===== config.mk =====
export PLATFORM = asap7
export DESIGN_NAME = vram_arbiter
export DESIGN_NICKNAME = d
export VERILOG_FILES = /design/src/rtl/vram_pkg.sv /design/src/rtl/vram_wr_fifo.sv /design/src/rtl/vram_arbiter.sv
export SDC_FILE = /design/constraint.sdc
export NUM_CORES = 1
export LEC_CHECK = 0
export BUFFER_PORTS_ARGS = -buffer_cell BUFx2_ASAP7_75t_R
export CORE_MARGIN = 2
export CORE_UTILIZATION = 55
export CORNER = BC
export CTS_BUF_LIST = BUFx16f_ASAP7_75t_R
export CTS_CLUSTER_DIAMETER = 40
export DETAILED_ROUTE_END_ITERATION = 7
export HOLD_SLACK_MARGIN = 15.0
export PLACE_DENSITY_LB_ADDON = 0.1
export SYNTH_ARGS = -nofsm -noshare
export SYNTH_HDL_FRONTEND = slang
export SYNTH_SLANG_ARGS = --single-unit

===== constraint.sdc =====
# times in ps, capacitances in fF
create_clock -name Clock -period 390 [get_ports Clock]
set_input_delay 39 -clock Clock [delete_from_list [all_inputs] [get_ports Clock]]
set_output_delay 39 -clock Clock [all_outputs]
set_load 0.5 [all_outputs]

===== src/rtl/vram_pkg.sv =====
// rtl/vram_pkg.sv - shared frame geometry, default widths and grant encoding for the VRAM arbiter
package vram_pkg;

  localparam int VRAM_WIDTH  = 640;
  localparam int VRAM_HEIGHT = 480;
  localparam int VRAM_DEPTH  = VRAM_WIDTH * VRAM_HEIGHT;

  localparam int DEFAULT_DATA_WIDTH = 3;
  localparam int DEFAULT_ADDR_WIDTH = 19;

  // One memory operation per cycle.
  typedef enum logic [1:0] {
    GNT_NONE  = 2'd0,
    GNT_READ  = 2'd1,
    GNT_WRITE = 2'd2
  } gnt_e;

  // True when a pixel address lies inside the visible frame.
  function automatic logic inVram(input logic [31:0] addr);
    return addr < 32'(VRAM_DEPTH);
  endfunction

endpackage


===== src/rtl/vram_wr_fifo.sv =====
// rtl/vram_wr_fifo.sv - CPU write buffer for the VRAM arbiter
//
// Purpose: small FIFO holding {address, pixel} entries until the arbiter
// finds a free memory slot. Full/empty come from registered flags so the
// CPU side sees a clean full indication at the start of each cycle.
//
// Ports:
//   Clock, Reset          clock, asynchronous active-low reset
//   iPush, iPushData      write an entry (ignored while full)
//   iPop                  drop the head entry (ignored while empty)
//   oHeadData             current head entry
//   oFull, oEmpty         registered occupancy flags
module vram_wr_fifo #(
  parameter int DEPTH = 4,
  parameter int WIDTH = 22
) (
  input  logic             Clock,
  input  logic             Reset,
  input  logic             iPush,
  input  logic [WIDTH-1:0] iPushData,
  input  logic             iPop,
  output logic [WIDTH-1:0] oHeadData,
  output logic             oFull,
  output logic             oEmpty
);

  localparam int PW    = $clog2(DEPTH);
  localparam int PTR_W = PW + 1;

  logic [WIDTH-1:0] mem [DEPTH];
  // Extra MSB on each pointer tells a full buffer from an empty one.
  logic [PTR_W-1:0] wrPtr, rdPtr, wrPtrNext, rdPtrNext;
  logic             doPush, doPop;

  assign doPush = iPush && !oFull;
  assign doPop  = iPop && !oEmpty;

  assign wrPtrNext = doPush ? wrPtr + PTR_W'(1) : wrPtr;
  assign rdPtrNext = doPop  ? rdPtr + PTR_W'(1) : rdPtr;

  assign oHeadData = mem[rdPtr[PW-1:0]];

  always_ff @(posedge Clock or negedge Reset) begin
    if (!Reset) begin
      wrPtr  <= '0;
      rdPtr  <= '0;
      oFull  <= 1'b0;
      oEmpty <= 1'b1;
    end else begin
      wrPtr  <= wrPtrNext;
      rdPtr  <= rdPtrNext;
      oFull  <= (wrPtrNext[PW] != rdPtrNext[PW]) &&
                (wrPtrNext[PW-1:0] == rdPtrNext[PW-1:0]);
      oEmpty <= (wrPtrNext == rdPtrNext);
    end
  end

  always_ff @(posedge Clock) begin
    if (doPush) begin
      mem[wrPtr[PW-1:0]] <= iPushData;
    end
  end

endmodule


===== src/rtl/vram_arbiter.sv =====
// rtl/vram_arbiter.sv - single-port VRAM arbiter between display reads and buffered CPU writes
//
// Purpose: each cycle grants the RAM to the display (read), to the head of
// the CPU write buffer (write), or to nobody. The display wins by default.
// Optional build macro VRAM_ARB_STARVE_GUARD_EN adds a starvation guard that
// forces a write after STARVE_MAX read grants that left buffered writes waiting.
//
// Ports:
//   Clock, Reset                      clock, asynchronous active-low reset
//   iCpuWrReq/iCpuWrAddr/iCpuWrData   CPU pixel write (one-cycle pulse)
//   oCpuWrAck                         write accepted this cycle (combinational)
//   oCpuFull                          write buffer full (registered)
//   iDispRdReq/iDispRdAddr            display read, held until granted
//   oDispGnt                          display read granted this cycle (combinational)
//   oDispRdData/oDispRdValid          read pixel, three cycles after the grant
//   oMemWriteEnable/oMemAddress/oMemDataIn  registered RAM controls
//   iMemDataOut                       RAM read data, one-cycle latency
module vram_arbiter
  import vram_pkg::*;
#(
  parameter int DATA_WIDTH = DEFAULT_DATA_WIDTH,
  parameter int ADDR_WIDTH = DEFAULT_ADDR_WIDTH,
  parameter int FIFO_DEPTH = 4,
  parameter int STARVE_MAX = 8
) (
  input  logic                  Clock,
  input  logic                  Reset,
  input  logic                  iCpuWrReq,
  input  logic [ADDR_WIDTH-1:0] iCpuWrAddr,
  input  logic [DATA_WIDTH-1:0] iCpuWrData,
  output logic                  oCpuWrAck,
  output logic                  oCpuFull,
  input  logic                  iDispRdReq,
  input  logic [ADDR_WIDTH-1:0] iDispRdAddr,
  output logic                  oDispGnt,
  output logic [DATA_WIDTH-1:0] oDispRdData,
  output logic                  oDispRdValid,
  output logic                  oMemWriteEnable,
  output logic [ADDR_WIDTH-1:0] oMemAddress,
  output logic [DATA_WIDTH-1:0] oMemDataIn,
  input  logic [DATA_WIDTH-1:0] iMemDataOut
);

  localparam int ENTRY_W = ADDR_WIDTH + DATA_WIDTH;

  if (FIFO_DEPTH < 2 || (FIFO_DEPTH & (FIFO_DEPTH - 1)) != 0) begin : gBadDepth
    $error("FIFO_DEPTH must be a power of two, at least 2");
  end
  if (STARVE_MAX < 1) begin : gBadStarve
    $error("STARVE_MAX must be at least 1");
  end

  logic                  fifoFull, fifoEmpty;
  logic [ENTRY_W-1:0]    headEntry;
  logic [ADDR_WIDTH-1:0] headAddr;
  logic [DATA_WIDTH-1:0] headData;
  logic                  push;
  logic                  forceWrite;
  gnt_e                  grant;

  // Read pipeline: issued to the RAM, then waiting for RAM data.
  logic rdIssue, rdIssueOob, rdPend, rdPendOob;

  assign {headAddr, headData} = headEntry;

  // Acceptance uses the full flag from the start of the cycle, so a
  // same-cycle pop never frees a slot for a push.
  assign push      = Reset && iCpuWrReq && !fifoFull;
  assign oCpuWrAck = push;
  assign oCpuFull  = fifoFull;
  assign oDispGnt  = (grant == GNT_READ);

  // Empty is a start-of-cycle flag, so a fresh push can never be popped in
  // the same cycle.
  always_comb begin
    grant = GNT_NONE;
    if (!Reset) begin
      grant = GNT_NONE;
    end else if (forceWrite) begin
      grant = GNT_WRITE;
    end else if (iDispRdReq) begin
      grant = GNT_READ;
    end else if (!fifoEmpty) begin
      grant = GNT_WRITE;
    end
  end

  vram_wr_fifo #(
    .DEPTH (FIFO_DEPTH),
    .WIDTH (ENTRY_W)
  ) uWrFifo (
    .Clock     (Clock),
    .Reset     (Reset),
    .iPush     (push),
    .iPushData ({iCpuWrAddr, iCpuWrData}),
    .iPop      (grant == GNT_WRITE),
    .oHeadData (headEntry),
    .oFull     (fifoFull),
    .oEmpty    (fifoEmpty)
  );

`ifdef VRAM_ARB_STARVE_GUARD_EN
  localparam int STARVE_W = $clog2(STARVE_MAX + 1);
  logic [STARVE_W-1:0] starveCnt;

  assign forceWrite = (starveCnt == STARVE_W'(STARVE_MAX)) && !fifoEmpty;

  always_ff @(posedge Clock or negedge Reset) begin
    if (!Reset) begin
      starveCnt <= '0;
    end else if (grant == GNT_WRITE) begin
      starveCnt <= '0;
    end else if (grant == GNT_READ && !fifoEmpty &&
                 starveCnt != STARVE_W'(STARVE_MAX)) begin
      starveCnt <= starveCnt + STARVE_W'(1);
    end
  end
`else
  assign forceWrite = 1'b0;
`endif

  always_ff @(posedge Clock or negedge Reset) begin
    if (!Reset) begin
      oMemWriteEnable <= 1'b0;
      oMemAddress     <= '0;
      oMemDataIn      <= '0;
      rdIssue         <= 1'b0;
      rdIssueOob      <= 1'b0;
      rdPend          <= 1'b0;
      rdPendOob       <= 1'b0;
      oDispRdValid    <= 1'b0;
      oDispRdData     <= '0;
    end else begin
      oMemWriteEnable <= 1'b0;
      unique case (grant)
        GNT_READ: oMemAddress <= iDispRdAddr;
        GNT_WRITE: begin
          // Off-screen writes are consumed silently; the bus keeps its address.
          if (inVram(32'(headAddr))) begin
            oMemWriteEnable <= 1'b1;
            oMemAddress     <= headAddr;
            oMemDataIn      <= headData;
          end
        end
        default: ;
      endcase

      rdIssue      <= (grant == GNT_READ);
      rdIssueOob   <= !inVram(32'(iDispRdAddr));
      rdPend       <= rdIssue;
      rdPendOob    <= rdIssueOob;
      oDispRdValid <= rdPend;
      if (rdPend) begin
        oDispRdData <= rdPendOob ? '0 : iMemDataOut;
      end
    end
  end

endmodule


===== asap7_excerpts/config.mk =====
# From asap7/config.mk (excerpt)
# The design's config.mk overrides what is set with ?=.
export DONT_USE_CELLS          = *x1p*_ASAP7* *xp*_ASAP7*
export DONT_USE_CELLS          += SDF* ICG*
export IO_PLACER_H             ?= M4
export IO_PLACER_V             ?= M5
export PLACE_DENSITY ?= 0.60
export MIN_ROUTING_LAYER       ?= M2
export MIN_CLK_ROUTING_LAYER   ?= M4
export MAX_ROUTING_LAYER       ?= M7

===== asap7_excerpts/tech.lef =====
# From asap7/lef/asap7_tech_1x_201209.lef (excerpt)
LAYER M2
  TYPE ROUTING ;
  DIRECTION HORIZONTAL ;
  WIDTH 0.018 ;
  PITCH 0.045 0.036 ;
END M2
LAYER M3
  TYPE ROUTING ;
  DIRECTION VERTICAL ;
  PITCH 0.036 ;
  WIDTH 0.018 ;
END M3
LAYER M4
  TYPE ROUTING ;
  DIRECTION HORIZONTAL ;
  PITCH 0.048 ;
  WIDTH 0.024 ;
END M4
LAYER M5
  TYPE ROUTING ;
  DIRECTION VERTICAL ;
  PITCH 0.048 ;
  WIDTH 0.024 ;
END M5
LAYER M6
  TYPE ROUTING ;
  DIRECTION HORIZONTAL ;
  PITCH 0.064 ;
  WIDTH 0.032 ;
END M6
LAYER M7
  TYPE ROUTING ;
  DIRECTION VERTICAL ;
  PITCH 0.064 ;
  WIDTH 0.032 ;
  TYPE ROUTING ;
  DIRECTION VERTICAL ;
END M7
# From asap7/lef/asap7sc7p5t_28_R_1x_220121a.lef (excerpt)
SITE asap7sc7p5t
  CLASS CORE ;
  SIZE 0.054 BY 0.270 ;
END asap7sc7p5t

===== asap7_excerpts/setRC.tcl =====
# From asap7/setRC.tcl (excerpt)
# Resistance in kohm and capacitance in fF, per um of wire. Final timing uses extracted values instead.
set_layer_rc -layer M2 -resistance 4.62311E-02 -capacitance 1.84542E-01
set_layer_rc -layer M3 -resistance 3.63251E-02 -capacitance 1.53955E-01
set_layer_rc -layer M4 -resistance 2.03083E-02 -capacitance 1.89434E-01
set_layer_rc -layer M5 -resistance 1.93005E-02 -capacitance 1.71593E-01
set_layer_rc -layer M6 -resistance 1.18619E-02 -capacitance 1.76146E-01
set_layer_rc -layer M7 -resistance 1.25311E-02 -capacitance 1.47030E-01
set_wire_rc -signal -resistance 3.23151E-02 -capacitance 1.73323E-01
set_wire_rc -clock -resistance 5.13971E-02 -capacitance 1.44549E-01

===== asap7_excerpts/cells.lib =====
/* An excerpt, not the whole library; the values are those that the flow read. It holds, for a
   selection of cell families, the type with the most instances after synthesis of the first run.
   Some cells of the worst setup path after synthesis of the first run are included. Some of that
   path's arcs have their delay table, in full. All files have the units and conditions of the
   first. Everything else is left out. */
/* asap7/lib/NLDM/asap7sc7p5t_AO_RVT_FF_nldm_211120.lib.gz */
library (asap7sc7p5t_AO_RVT_FF_nldm_211120) {
  delay_model : table_lookup;
  capacitive_load_unit (1,ff);
  leakage_power_unit : "1pW";
  time_unit : "1ps";
  voltage_unit : "1V";
  nom_temperature : 0;
  nom_voltage : 0.77;
  operating_conditions (PVT_0P77V_0C) {
    process : 1;
    temperature : 0;
    voltage : 0.77;
  }
  cell (AO21x1_ASAP7_75t_R) {
    area : 0.08748;
    leakage_power () {
      value : 82.0151;
    }
    pin (Y) {
      direction : output;
      function : "(A1 * A2) + (B)";
    }
    pin (A1) {
      direction : input;
      capacitance : 0.620008;
    }
    pin (A2) {
      direction : input;
      capacitance : 0.634173;
    }
    pin (B) {
      direction : input;
      capacitance : 0.634463;
    }
  }
}
/* asap7/lib/NLDM/asap7sc7p5t_INVBUF_RVT_FF_nldm_220122.lib.gz */
library (asap7sc7p5t_INVBUF_RVT_FF_nldm_211120) {
  lu_table_template (delay_template_7x7_x1) {
    variable_1 : input_net_transition;
    variable_2 : total_output_net_capacitance;
  }
  cell (INVx1_ASAP7_75t_R) {
    area : 0.04374;
    leakage_power () {
      value : 32.6162;
    }
    pin (Y) {
      direction : output;
      function : "!A";
    }
    pin (A) {
      direction : input;
      capacitance : 0.683716;
    }
  }
  cell (INVx4_ASAP7_75t_R) {
    area : 0.08748;
    pin (Y) {
      direction : output;
      function : "!A";
      timing () {
        related_pin : "A";
        timing_sense : negative_unate;
        timing_type : combinational;
        cell_fall (delay_template_7x7_x1) {
          index_1 ("5, 10, 20, 40, 80, 160, 320");
          index_2 ("2.88, 5.76, 11.52, 23.04, 46.08, 92.16, 184.32");
          values ( \
            "4.56909, 6.31053, 9.6692, 16.4272, 29.8841, 56.7932, 110.66", \
            "5.67323, 7.83062, 11.2904, 18.0819, 31.5197, 58.4424, 112.362", \
            "7.1301, 9.94438, 14.2799, 21.2275, 34.5798, 61.6014, 115.509", \
            "8.92144, 12.7233, 18.5092, 27.2137, 41.056, 68.0348, 121.801", \
            "11.0377, 16.0549, 23.7121, 35.4565, 53.0595, 80.7491, 134.192", \
            "13.2269, 19.9638, 30.1492, 45.7458, 69.2429, 104.854, 160.627", \
            "14.8096, 23.8453, 37.647, 58.6585, 90.0325, 136.844, 208.009" \
          );
        }
      }
    }
    pin (A) {
      direction : input;
      capacitance : 2.5933;
    }
  }
}
/* asap7/lib/NLDM/asap7sc7p5t_SIMPLE_RVT_FF_nldm_211120.lib.gz */
library (asap7sc7p5t_SIMPLE_RVT_FF_nldm_250407) {
  cell (NOR2x1_ASAP7_75t_R) {
    area : 0.08748;
    cell_leakage_power : 45.8729;
    leakage_power () {
      value : 45.8729;
    }
    pin (Y) {
      direction : output;
      function : "(!A * !B)";
    }
    pin (A) {
      direction : input;
      capacitance : 1.08944;
    }
    pin (B) {
      direction : input;
      capacitance : 1.10419;
    }
  }
}
/* asap7/lib/NLDM/asap7sc7p5t_SEQ_RVT_FF_nldm_220123.lib */
library (asap7sc7p5t_SEQ_RVT_FF_nldm_220123) {
  lu_table_template (delay_template_7x7) {
    variable_1 : input_net_transition;
    variable_2 : total_output_net_capacitance;
  }
  cell (DFFASRHQNx1_ASAP7_75t_R) {
    area : 0.37908;
    pin (QN) {
      direction : output;
      function : "IQN";
      timing () {
        related_pin : "CLK";
        timing_sense : non_unate;
        timing_type : rising_edge;
        cell_rise (delay_template_7x7) {
          index_1 ("5, 10, 20, 40, 80, 160, 320");
          index_2 ("0.72, 1.44, 2.88, 5.76, 11.52, 23.04, 46.08");
          values ( \
            "36.9439, 40.4758, 46.3054, 55.9834, 72.4464, 103.23, 163.707", \
            "38.459, 42.001, 47.8334, 57.5094, 74.0094, 104.727, 165.441", \
            "41.1668, 44.7092, 50.5411, 60.2201, 76.7139, 107.432, 168.159", \
            "45.1073, 48.6359, 54.4694, 64.1477, 80.6348, 111.372, 172.001", \
            "50.24, 53.786, 59.6159, 69.2883, 85.7843, 116.456, 177.253", \
            "56.9003, 60.432, 66.263, 75.9417, 92.3965, 123.158, 183.723", \
            "64.9872, 68.507, 74.3301, 83.9773, 100.474, 131.281, 191.669" \
          );
        }
      }
    }
    pin (CLK) {
      direction : input;
      capacitance : 0.503152;
    }
    pin (D) {
      direction : input;
      capacitance : 0.623429;
    }
    pin (RESETN) {
      direction : input;
      capacitance : 0.802909;
    }
    pin (SETN) {
      direction : input;
      capacitance : 1.16446;
    }
    ff (IQN,IQNN) {
      clear : "!SETN";
      clocked_on : "CLK";
      next_state : "!D";
      preset : "!RESETN";
    }
  }
  cell (DFFHQNx1_ASAP7_75t_R) {
    area : 0.2916;
    leakage_power () {
      value : 150.698;
    }
    pin (QN) {
      direction : output;
      function : "IQN";
    }
    pin (CLK) {
      direction : input;
      capacitance : 0.52201;
    }
    pin (D) {
      direction : input;
      capacitance : 0.62135;
    }
    ff (IQN,IQNN) {
      clocked_on : "CLK";
      next_state : "!D";
    }
  }
}

[After elaboration in Yosys (flattened, before gate mapping)]
Memories as Yosys holds them, arrays and structs flattened.
Cells that the tools add are included.
Word-level totals
  register bits: 39
  bits in writable memories: 88
  input port bits: 48
  output and inout port bits: 30
  memories kept: 1
Memory list
  uWrFifo.mem: depth 4, bits a word 22, rd ports 1, clocked after memory_dff 0, write ports 1, RTL line vram_wr_fifo.sv:30  | logic [WIDTH-1:0] mem [DEPTH];
Cells by class
  add/sub/neg operators: 2
  $lt $le $gt $ge: 2
  eq/ne operators: 6
  multiplexer cells: 12
  reduce and logical (&&, ||, !) cells: 11
Operators by type and width (number)
  $lt A19 B19 Y1 const B: 2
  $pmux W19 S2: 1
  $mux W19: 1
  $mux W3: 3
  $add A3 B1 Y3 const B: 2
  $mux W2: 3
  $logic_and A1 B1 Y1: 5
  $mux W1: 4
  $reduce_and A2 Y1: 2
  $eq A3 B3 Y1: 1
  $logic_not A1 Y1: 3
  $eq A2 B1 Y1 const B: 1
  $eq A2 B2 Y1: 1
  $eq A2 B2 Y1 const B: 1
  $ne A2 B2 Y1 const B: 1
  $reduce_bool A2 Y1: 1
  $ne A1 B1 Y1: 1

[Logic depth before layout (Yosys ltp)]
Gate-level depths: netlist of the first run.
  word-level depth: 8
  mapped depth: 9

[Cells and area by module]
A second synthesis of the first run with hierarchy kept.
Second synthesis, totals
  cells, all modules: 671
  area, all modules: 91.504 um2
Modules (own cells, without submodules)
  vram_wr_fifo: times used 1, cells each 490, area an instance 67.039 um2, sequential area each 28.693 um2
  vram_arbiter: times used 1, cells each 181, area an instance 24.465 um2, sequential area each 11.751 um2

[Worst setup path before layout of the first run]
No wires, ideal clock.
  path type: reg-to-reg
  start point: register uWrFifo.rdPtr[0]
  end point: register oMemAddress[16]
  library setup time: 14.9 ps
  arrival time: 209.9 ps
  setup slack: 165.2 ps
  cell stages (with the launch flop): 10
  path buffers: 3
  period minus slack after synthesis: 224.8 ps
  path through: DFFASRHQNx1 > BUFx6f > INVx4 > BUFx6f > OA211x2 > OR4x1 > AOI21x1 > AO21x2 > BUFx6f > AO32x1
On the way
  longest elaborated chain between the ends: 4
RTL lines
  start: declaration: RTL line vram_wr_fifo.sv:32  | logic [PTR_W-1:0] wrPtr, rdPtr, wrPtrNext, rdPtrNext;
  start signal: assignment: RTL line vram_wr_fifo.sv:51  | rdPtr <= rdPtrNext;
  $mem_v2 Z4 W22 *
  $lt A19 B19 Y1: RTL line vram_pkg.sv:20  | return addr < 32'(VRAM_DEPTH);
  $ne A2 B2 Y1 (no line)
  $reduce_and A2 Y1 (no line)
  end signal: assignment: RTL line vram_arbiter.sv:136  | GNT_READ: oMemAddress <= iDispRdAddr;
  end signal: assignment: RTL line vram_arbiter.sv:141  | oMemAddress <= headAddr;
  end: declaration: RTL line vram_arbiter.sv:39  | output logic [ADDR_WIDTH-1:0] oMemAddress,
Every way passes the cells marked *; elsewhere a longest branch is shown, timed or not. The select of a mux whose other input is x is not followed.
A chain may end at the register's enable or synchronous reset.

[Worst setup path in the final report of the first run]
  start point: register uWrFifo.rdPtr[1]
  end point: register oMemAddress[5]
Same word-level chain as after synthesis.

[Use of the excerpt's cells after synthesis of the first run]
Cells by type
  NOR2x1: number 109, area 9.535 um2
  AO21x1: number 102, area 8.923 um2
  DFFHQNx1: number 88, area 25.661 um2
  INVx1: number 67, area 2.931 um2
  DFFASRHQNx1: number 39, area 14.784 um2
  INVx4: number 1, area 0.087 um2
  types not in the excerpt (26): number 240, area 24.494 um2
  all cells: number 646, area 86.416 um2

[Worst setup path after synthesis of the first run, arc by arc]
No wires, ideal clock.
Launch
  path type: reg-to-reg
  launch clock arrival: 0.0 ps
Arc by arc
  DFFASRHQNx1: pins CLK -> QN, edge in and out rise -> rise, input transition 0.0 ps, fanout 1, load 1.33 fF, arc delay 38.4 ps
  BUFx6f: pins A -> Y, edge in and out rise -> rise, input transition 17.7 ps, fanout 10, load 8.98 fF, arc delay 18.0 ps
  INVx4: pins A -> Y, edge in and out rise -> fall, input transition 12.6 ps, fanout 2, load 2.27 fF, arc delay 5.6 ps
  BUFx6f: pins A -> Y, edge in and out fall -> fall, input transition 6.2 ps, fanout 10, load 6.69 fF, arc delay 14.1 ps
  OA211x2: pins C -> Y, edge in and out fall -> fall, input transition 9.1 ps, fanout 2, load 1.23 fF, arc delay 28.0 ps
  OR4x1: pins C -> Y, edge in and out fall -> fall, input transition 10.7 ps, fanout 1, load 1.09 fF, arc delay 27.5 ps
  AOI21x1: pins A2 -> Y, edge in and out fall -> rise, input transition 11.9 ps, fanout 5, load 3.66 fF, arc delay 16.8 ps
  AO21x2: pins A1 -> Y, edge in and out rise -> rise, input transition 30.4 ps, fanout 10, load 6.29 fF, arc delay 26.7 ps
  BUFx6f: pins A -> Y, edge in and out rise -> rise, input transition 22.9 ps, fanout 10, load 5.72 fF, arc delay 17.5 ps
  AO32x1: pins A1 -> Y, edge in and out rise -> rise, input transition 9.5 ps, fanout 1, load 0.62 fF, arc delay 17.4 ps
End of the path
  arrival time: 209.9 ps
  data required time: 375.1 ps
  setup slack: 165.2 ps

==> summary.md, run 1 <==
| Metric | Value |
|---|---|
| Syn Std Cell Area | 86.4 um2 |
| Largest area contributor in the netlist | DFFHQNx1 |
| Number of fillers in the final layout | 809 |
| Post-Route WL | 1680 um |
| Clock Tree Root | BUFx16f |
| CTS sink count | 127 |
| IO Pins | 78 |
| Commonest non-fill, non-tap cell in the layout | NOR2x1 |
| PwrDens | 28300 nW/um2 |
| Top cells by area, synth | DFFHQNx1, DFFASRHQNx1, NOR2x1, AO21x1, OA211x2 |
| Largest net degree at the start of global routing | 56 |
| CP Capture Type | flip-flop |
| # diodes | 0 |
| Data required time of the critical path | 419 ps |
| DIE AREA | 273 um2 |
| Clock Skew | 4.73 ps |
| CP max FO | 32 |
| Row cnt | 45 |
| Period utilization | 79.8% |
| Residual DRC count | 0 |
| R2R Setup Slk | 79 ps |
| Synth cell types | 32 |
| Critical path's slowest cell | DFFASRHQNx1 |
| Drt first-iter violations | 141 |
| Max Clock Freq | 3210 MHz |
| Number of H-tree levels | 4 |
| Status | completed |
| Vias post-DR | 5863 |
| WL/cell | 1.92 um |
| Pre-Repair DR Iteration Count | 5 |
| Synth top area share | 29.7% |
| Sequential Area | 40.4 um2 |
| CTS Buffer Depth | 2 |
| Area of the multi-input gates | 39.2 um2 |
| Setup violations, final | 0 |
| Top layer used by detailed routing | M5 |
| Number of synthesized register bits | 127 |
| Cells along the critical path | BUFx6f, AND2x2, AO211x2, AO22x1, AO222x2, NAND2x1, AO32x1 |
| Final GP Congestion | 0.563 |
| Slew margin rel. | 54.0% |
| Clock Pin Slew Worst Setup and Hold Paths | 9 ps |
| Warnings, synthesis | 1 |
| Worst Setup Path Type | reg -> reg |
| Post-synth ARST share | 30.7% |
| M2 wire length | 713 um |
| CP Launch Type | flip-flop |
| First-pass GRT wire length | 2770 um |
| Slowest stage delay, CP | 69 ps |
| Hold Path Class | in -> async |
| Commonest cells after routing, fill and taps aside | NOR2x1, AO21x1, BUFx2, DFFHQNx1, INVx1 |
| Share of layout cells above drive strength 1 | 30.7% |
| Synth Area per Inst | 0.134 um2 |
| Gr usage total | 7.62% |
| Final layout net count | 818 |
| M4 routed WL | 129 um |
| Slew Viols, Final | 0 |
| Vias per Instance | 6.72 |
| Worst vdd ir | 7690 uV |
| Setup TNS | 0 ps |
| Clock Latency Late Sink | 47 ps |
| Max-cap violations | 0 |
| Area Overhead vs Synth | 18.8% |
| Vias in the first global route | 5503 |
| Ys flop type | DFFHQNx1 |
| Leakage power | 0.0580 uW |
| # port buffers | 77 |
| M3 wire length | 780 um |
| Final Hold Fails | 0 |
| Num CTS Buffers | 17 |
| Core ar. | 152 um2 |
| Cells after synthesis | 646 |
| Final ANT Viol Nets | 0 |
| Die width | 16.5 um |
| Sequential fraction of the synthesis area | 46.8% |
| Worst EP arrival | 340 ps |
| Final core utilization | 67.7% |
| Hold_ws | 12.2 ps |
| Die Span Y | 16.5 um |
| GR Overflow Total | 0 |
| Crit path time final | 311 ps |
| Slew @ Worst Pin | 147 ps |
| CTS tree | done |
| RSZ-0062 raised after global routing | no |
| Initial Util | 57.0% |
| HPWL after DPL | 1200 um |
-- registers in the layout (all words and copies together) (netlist names) --
signal           count
uWrFifo.oFull        1
uWrFifo.rdPtr        3
oDispRdValid         1
rdIssueOob           1
oDispRdData          3
oMemDataIn           3
oMemAddress         19
rdPend               1
rdIssue              1
uWrFifo.wrPtr        3
oMemWriteEnable      1
uWrFifo.mem         88
rdPendOob            1
uWrFifo.oEmpty       1
-- cells by family after synthesis --
logic type	share of synthesized area (%)
XOR/XNOR	1.67
other	0.0506
flip-flops	46.8
buffers and inverters	7.79
AO/OA/AOI/OAI	21.4
AND/OR/NAND/NOR	22.3
-- critical path: cells and delay by family (launching register included) --
| family | cells | cell delay (ps) |
|---|---|---|
| DFF | 1 | 69 |
| AOI/OAI and AO/OA | 4 | 102 |
| and+or+nand+nor | 2 | 75 |
| buffers and inverters | 1 | 30 |
-- per-layer routing --
metal,vias up,GRT usage [%]
M1,2334,-
M2,3173,18.0
M3,306,14.6
M4,50,2.13
M5,0,2.40
M6,0,0
M7,-,0
-- power breakdown --
part / switching, uW / leakage (uW) / internal (uW)
Sequential: 206 / 0.0180 / 911
Combinational: 470 / 0.0330 / 613
Clock: 235 / 0.00695 / 476
-- synth_stat cells, types with 2 or more instances --
cell type and count:
NOR2x1 109, AO21x1 102, DFFHQNx1 88, INVx1 67, BUFx2 39, DFFASRHQNx1 39, NAND2x1 36, OA211x2 31
AND2x2 20, OR2x2 20, OR3x1 17, AO32x1 15, AND3x1 12, AOI21x1 7, AO211x2 6, OA21x2 6
XNOR2x2 6, BUFx6f 5, AO22x2 3, XOR2x2 3, AO221x1 2, AO22x1 2, NAND3x1 2
-- through the flow --
| step | total power [uW] | cells | worst slack (ps) | area (um2) |
|---|---|---|---|---|
| after global placement | 2190 | 816 | 94.8 | 93.7 |
| after detailed placement | 2200 | 816 | 90.8 | 93.7 |
| after CTS | 2920 | 873 | 88.1 | 103 |
| final | 2910 | 873 | 78.7 | 103 |
| after floorplan | 2070 | 684 | 165 | 88.1 |
| after global routing | 3010 | 873 | 74.6 | 103 |
-- final timing paths --
path / depth (start not counted) / to / start
min: 2 / rdPendOob$_DFF_PN0_ / Reset
max: 7 / oMemAddress[5]$_DFFE_PN0P_ / uWrFifo.rdPtr[1]$_DFF_PN0_
max reg2reg: 7 / oMemAddress[5]$_DFFE_PN0P_ / uWrFifo.rdPtr[1]$_DFF_PN0_
max in group asynchronous: 2 / uWrFifo.oEmpty$_DFF_PN1_ / Reset
min in group Clock: 3 / oDispRdData[1]$_DFFE_PN0P_ / iMemDataOut[1]
min reg2reg: 1 / rdPendOob$_DFF_PN0_ / rdIssueOob$_DFF_PN0_
-- final cells by class --
cell class              count  share of cell area (%)
flip-flops and latches    127                    39.4
multi-input cells         404                    38.2
repair buffers            112                    8.26
clock buffers              20                    6.25
inverters                  69                    3.00
well taps                  90                    2.56
tie cells                  39                    1.66
clock inverters            12                   0.710
-- timing repair --
item / CTS / global route
hold buffers: 25 / 0
setup buffers: 0 / 0
endpoints found under the hold margin: 90 / 0
resized for setup: 0 / 0
Note: power is estimated with default switching activity, not from simulation.
==> run 2: changes to the inputs <==
- ABC_AREA: default -> 1
- clock period: 390 -> 300 ps (I/O delays scaled with it)
==> summary.md, run 2 <==
| Metric | Value |
|---|---|
| Quantity of hold-fixing buffers added after cts | 57 (+130%) |
| Period utilization | 87.3% (+7.5 points) |
| Final GP Congestion | 0.555 (-1.4%) |
| Warnings, synthesis | 1 (unchanged) |
| Cells along the critical path | INVx8, NOR2x1, NOR2x1, NOR2x1, AOI21x1, NOR2x1, OAI21x1, BUFx6f, NOR2x1, NOR2x2 |
| GR Overflow Total | 0 (unchanged) |
| Clock Latency Late Sink | 48 ps (+2 ps) |
| Commonest non-fill, non-tap cell in the layout | BUFx2 |
| Data required time of the critical path | 330 ps (-89 ps) |
| Final ANT Viol Nets | 0 (unchanged) |
| Die Span Y | 16.8 um (+1.4%) |
| Synth top area share | 28.6% (-1.1 points) |
| Largest net degree at the start of global routing | 45 (-20%) |
| CTS Buffer Depth | 2 (unchanged) |
| Initial Util | 56.9% (-0.12 points) |
| Final WS setup | 38.2 ps (-40.5 ps) |
| IO Pins | 78 (unchanged) |
| Hold Path Class | in -> reg |
| Setup TNS | 0 ps (unchanged) |
| CTS tree | done |
| DIE AREA | 281 um2 (+2.9%) |
| Share of layout cells above drive strength 1 | 32.7% (+2.0 points) |
| Worst vdd ir | 11100 uV (+45%) |
| Most common cell in the netlist | AO21x1 |
| Ys flop type | DFFHQNx1 |
| Clock Pin Slew Worst Setup and Hold Paths | 8 ps (about the same) |
| Critical path's slowest cell | DFFASRHQNx1 |
| Crit path time final | 262 ps (-49.5 ps) |
| Leakage power | 0.0609 uW (+5.0%) |
| Largest area contributor in the netlist | DFFHQNx1 |
| Synth Area per Inst | 0.138 um2 (+3.0%) |
| Slowest stage delay, CP | 62 ps (-7 ps) |
| Slew @ Worst Pin | 104 ps (-43.4 ps) |
| RSZ-0062 raised after global routing | no |
| Slew Viols, Final | 0 (unchanged) |
| Max reg flops | 88 (unchanged) |
| # port buffers | 77 (unchanged) |
| Cells after synthesis | 651 (+0.77%) |
| PwrDens | 35800 nW/um2 (+26%) |
| Number of synthesized register bits | 127 (unchanged) |
| Clock Tree Root | BUFx16f |
| Post-synth ARST share | 30.7% (unchanged) |
| Slew margin rel. | 67.6% (+14 points) |
| Resize count post-CTS | 0 (unchanged) |
| CTS sink count | 127 (unchanged) |
| Worst EP arrival | 291 ps (-48 ps) |
| Vias per Instance | 6.47 (-3.6%) |
| Top cell family by delay on the critical path | simple AND/OR/NAND/NOR gates |
| CP dominant cell by count | NOR2x1 |
| Pre-CTS WS | 48.3 ps (-42.5 ps) |
| CP max FO | 43 (+34%) |
| Status | completed |
| Pre-Repair DR Iteration Count | 4 (-1) |
| # diodes | 0 (unchanged) |
| Final Hold Fails | 0 (unchanged) |
| Residual DRC count | 0 (unchanged) |
| Top cells by area, synth | DFFHQNx1, DFFASRHQNx1, AO21x1, NOR2x1, NOR2x2 |
| Gr usage total | 7.45% (-0.17 points) |
| Worst Setup Path Type | reg -> reg |
| Drt first-iter violations | 124 (-12%) |
| Sequential fraction of the synthesis area | 45.1% (-1.7 points) |
| Max-cap violations | 0 (unchanged) |
| Post-CTS Setup Bufs | 0 (unchanged) |
| Setup violations, final | 0 (unchanged) |
| First-pass GRT wire length | 2760 um (-0.47%) |
| Post-Route WL | 1680 um (+0.42%) |
| Commonest cells after routing, fill and taps aside | BUFx2, AO21x1, NOR2x1, DFFHQNx1, INVx1 |
| WL/cell | 1.82 um (-5.4%) |
| Clock Skew | 6.46 ps (+1.73 ps) |
| HPWL after DPL | 1170 um (-2.2%) |
| Syn Std Cell Area | 89.7 um2 (+3.8%) |
| Core ar. | 158 um2 (+4.0%) |
| Die width | 16.8 um (+1.4%) |
| Worst Path Buf+Inv | 2 (+1) |
| Max Clock Freq | 3820 MHz (+19%) |
| Row cnt | 46 (+2.2%) |
| Synth cell types | 27 (-16%) |
| Vias in the first global route | 5568 (+1.2%) |
| Num CTS Buffers | 17 (unchanged) |
| Most frequent cells after synthesis | AO21x1, NOR2x1, DFFHQNx1 |
| Hold_ws | 14.8 ps (+2.57 ps) |
| Vias post-DR | 6001 (+2.4%) |
| Final core utilization | 69.0% (+1.2 points) |
| Number of H-tree levels | 4 (unchanged) |
| CP Capture Type | flip-flop |
| Final layout net count | 872 (+6.6%) |
| CP Launch Type | flip-flop |
| Area Overhead vs Synth | 21.2% |
==> run 2: changes by cell type in the layout (fill, tap and decap cells not counted), sizes merged, moves of 20 or more <==
cell	change
AO21	+29
NAND2	-23
NOR2	+60
BUF	+43
OA211	-31
AOI21	+20
==> run 2: worst paths after layout <==
check                                                 from                    endpoint  slack, ps  cells after the start
worst max-delay path            uWrFifo.rdPtr[0]$_DFF_PN0_  oMemAddress[5]$_DFFE_PN0P_         38                     10
worst min-delay path                        iDispRdAddr[0]  oMemAddress[0]$_DFFE_PN0P_         15                      5
worst max register to register  uWrFifo.rdPtr[0]$_DFF_PN0_  oMemAddress[5]$_DFFE_PN0P_         38                     10
worst min register to register           rdIssue$_DFF_PN0_            rdPend$_DFF_PN0_         31                      1
max in group asynchronous                            Reset    uWrFifo.oEmpty$_DFF_PN1_        236                      3
min in group asynchronous                            Reset  oMemAddress[0]$_DFFE_PN0P_         17                      3
==> run 2: final cells by class <==
| type | instances | area, um2 |
|---|---|---|
| clock buffers | 18 | 5.77 |
| clock inverters | 12 | 0.729 |
| fillers | 817 | 48.9 |
| inverters | 56 | 2.57 |
| multi-input cells | 426 | 42.7 |
| flip-flops and latches | 127 | 40.4 |
| well taps | 92 | 2.68 |
| tie cells | 39 | 1.71 |
| repair buffers | 157 | 12.1 |
==> run 2: tightest hold or removal path, delay by kind of cell <==
| kind | cells | cell delay (ps) |
|---|---|---|
| AND/OR/NAND/NOR | 1 | 8 |
| buffers and inverters | 2 | 17 |
| AO/OA/AOI/OAI | 2 | 17 |
==> run 2: cells by family after synthesis <==
family / synth area share, %
compound gates: 23.0
xor+xnor: 1.61
other cells: 0.0488
buf+inv: 7.25
flops: 45.1
simple gates: 23.0
==> run 2: through the flow <==
stage | area (um2) | instances | total power (uW)
finish | 109 | 927 | 3890
global route | 109 | 927 | 4020
CTS | 108 | 920 | 3900
detailed placement | 97.5 | 833 | 3030
global placement | 97.5 | 833 | 3010
floorplan | 91.3 | 689 | 2870
==> run 2: power breakdown <==
group	switching [uW]	internal, uW	total, uW	leakage, uW
sequential	230	1190	1420	0.0182
combinational	842	780	1620	0.0364
clock	294	559	853	0.00629
==> run 2: routing by layer <==
layer / track usage (%) / wire (um) / vias up
M4: 2.41 / 155 / 59
M2: 17.9 / 703 / 3250
M5: 2.46 / 66 / 0
M7: 0 / 0 / -
M3: 13.7 / 758 / 289
M1: - / - / 2403
M6: 0 / 0 / 0
==> run 3: changes to the inputs <==
- clock period: 300 -> 329 ps (I/O delays scaled with it)
==> summary.md, run 3 (synthesis results as in run 2) <==
| Metric | Value |
|---|---|
| Vias in the first global route | 5517 (-0.92%) |
| Final ANT Viol Nets | 0 (unchanged) |
| Max-cap violations | 0 (unchanged) |
| Initial Util | 56.9% (unchanged) |
| Clock Tree Root | BUFx16f |
| Hold Path Class | in -> reg |
| Vias per Instance | 6.47 (about the same) |
| Slew margin rel. | 60.7% (-6.9 points) |
| Area Overhead vs Synth | 19.3% |
| Period utilization | 84.3% (-3.0 points) |
| # diodes | 0 (unchanged) |
| Setup violations, final | 0 (unchanged) |
| Drt first-iter violations | 112 (-9.7%) |
| Crit Reg-Reg Endpoint | oMemAddress[6]$_DFFE_PN0P_ |
| Leakage power | 0.0596 uW (-2.1%) |
| CTS tree | done |
| Clock Pin Slew Worst Setup and Hold Paths | 9 ps (about the same) |
| CP Capture Type | flip-flop |
| Number of fillers in the final layout | 809 (-0.98%) |
| Hold_ws | 16.1 ps (+1.31 ps) |
| Clock Latency Late Sink | 49 ps (about the same) |
| Commonest cells after routing, fill and taps aside | AO21x1, NOR2x1, BUFx2, DFFHQNx1, INVx1 |
| R2R Setup Slk | 52 ps (+13 ps) |
| FF-to-FF path depth | 10 (unchanged) |
| Area of the multi-input gates | 42.7 um2 (unchanged) |
| Vias post-DR | 5875 (-2.1%) |
| Die width | 16.8 um (unchanged) |
| Die Span Y | 16.8 um (unchanged) |
| IO Pins | 78 (unchanged) |
| Max Clock Freq | 3610 MHz (-5.6%) |
| Core ar. | 158 um2 (unchanged) |
| Post-Route WL | 1670 um (-1.0%) |
| Residual DRC count | 0 (unchanged) |
| CP max FO | 47 (+9.3%) |
| HPWL after DPL | 1170 um (about the same) |
| Num CTS Buffers | 17 (unchanged) |
| Hold Path Origin | iCpuWrAddr[15] |
| Final GP Congestion | 0.557 (+0.50%) |
| Pre-Repair DR Iteration Count | 2 (-2) |
| CP Launch Type | flip-flop |
| Most Crowded Layer GR | M2 |
| Slew @ Worst Pin | 126 ps (+22.0 ps) |
| DIE AREA | 281 um2 (unchanged) |
| Clock Skew | 6.83 ps (+0.372 ps) |
| CP startpoint | uWrFifo.rdPtr[0]$_DFF_PN0_ |
| CTS Buffer Depth | 2 (unchanged) |
| Worst EP arrival | 306 ps (+14 ps) |
| # port buffers | 77 (unchanged) |
| Hold Path Depth | 3 (-2) |
| Worst vdd ir | 10500 uV (-5.6%) |
| First-pass GRT wire length | 2740 um (-0.76%) |
| Crit path time final | 277 ps (+15.6 ps) |
| Commonest non-fill, non-tap cell in the layout | AO21x1 |
| Overall power | 3540 uW (-9.0%) |
| GR Overflow Total | 0 (unchanged) |
| Design Area, Final | 107 um2 (-1.5%) |
| Final layout net count | 851 (-2.4%) |
| PwrDens | 33100 nW/um2 (-7.6%) |
| Worst Hold End | uWrFifo.mem[0][18]$_DFFE_PP_ |
| Reg2Reg Launch Point | uWrFifo.rdPtr[0]$_DFF_PN0_ |
| Slew Viols, Final | 0 (unchanged) |
| Share of layout cells above drive strength 1 | 30.8% (-1.9 points) |
| CTS sink count | 127 (unchanged) |
| Sequential Area | 40.4 um2 (unchanged) |
| Number of H-tree levels | 4 (unchanged) |
| WL/cell | 1.84 um (+1.1%) |
| Row cnt | 46 (unchanged) |
| Placed inst area | 97.2 um2 (-0.36%) |
| RSZ-0062 raised after global routing | no |
| GR Util M4 | 2.23% (-0.18 points) |
| Data required time of the critical path | 358 ps (+28 ps) |
| Gr usage total | 7.41% (-0.040 points) |
| Largest net degree at the start of global routing | 48 (+6.7%) |
| Max reg flops | 88 (unchanged) |
| Setup TNS | 0 ps (unchanged) |
| Worst Setup Path Type | reg -> reg |
| Post-CTS Setup Bufs | 0 (unchanged) |
| GRT M2 Usage | 18.3% (+0.39 points) |
| M3 usage | 13.4% (-0.28 points) |
| Status | completed |
| Final Hold Fails | 0 (unchanged) |
[run 3: changes by cell type in the layout (fill, tap and decap cells not counted), sizes merged]
cell	previous run	this run
INV	68	70
BUF	175	154
[run 3: how the worst max path moves through the flow]
| stage | slack (ps) | to | cells past startpoint |
|---|---|---|---|
| global route | 44 | oMemAddress[5]$_DFFE_PN0P_ | 10 |
| global placement | 60 | oMemAddress[5]$_DFFE_PN0P_ | 10 |
| CTS | 55 | oMemAddress[6]$_DFFE_PN0P_ | 10 |
| floorplan | 114 | oMemAddress[10]$_DFFE_PN0P_ | 13 |
| detailed placement | 57 | oMemAddress[6]$_DFFE_PN0P_ | 10 |
| finish | 52 | oMemAddress[6]$_DFFE_PN0P_ | 10 |
[run 3: stage by stage]
| step | setup slack (ps) | util [%] | std cells |
|---|---|---|---|
| final | 51.6 | 67.9 | 908 |
| after global routing | 44.4 | 67.9 | 908 |
| after CTS | 54.9 | 67.8 | 907 |
| after detailed placement | 56.6 | 61.6 | 831 |
| after global placement | 59.9 | 61.6 | 831 |
| after floorplan | 114 | - | 689 |
[run 3: timing repair]
action,4_1_cts,5_1_grt
endpoints found under the hold margin,94,1
hold buffers,44,1
gates resized for setup,0,0
[run 3: cell type report]
cell class                 count  area share (%)
clock buffer                  18            5.40
multi-input combinational    426            39.9
sequential                   127            37.8
inverter                      56            2.40
clock inverter                14           0.736
timing repair buffer         136            9.67
tie                           39            1.59
tap                           92            2.51
[run 3: per-layer routing]
metal  vias to the layer above  wire (um)
M5                           0         55
M3                         284        760
M2                        3172        713
M4                          56        137
M6                           0          0
M7                           -          0
M1                        2363          -
[run 3: report_power, final]
part / switching [uW] / internal, uW
sequential: 209 / 1080
combinational: 769 / 702
clock: 270 / 510
[run 3: worst max-delay path: stages (launching register included)]
cell and delay, ps:
DFFASRHQNx1 60, BUFx6f 36, OAI21x1 13, AOI21x1 13, NOR2x1 18, NAND2x2 13
NOR2x1 11, OAI21x1 9, BUFx3 40, NOR2x1 23, NOR2x2 9
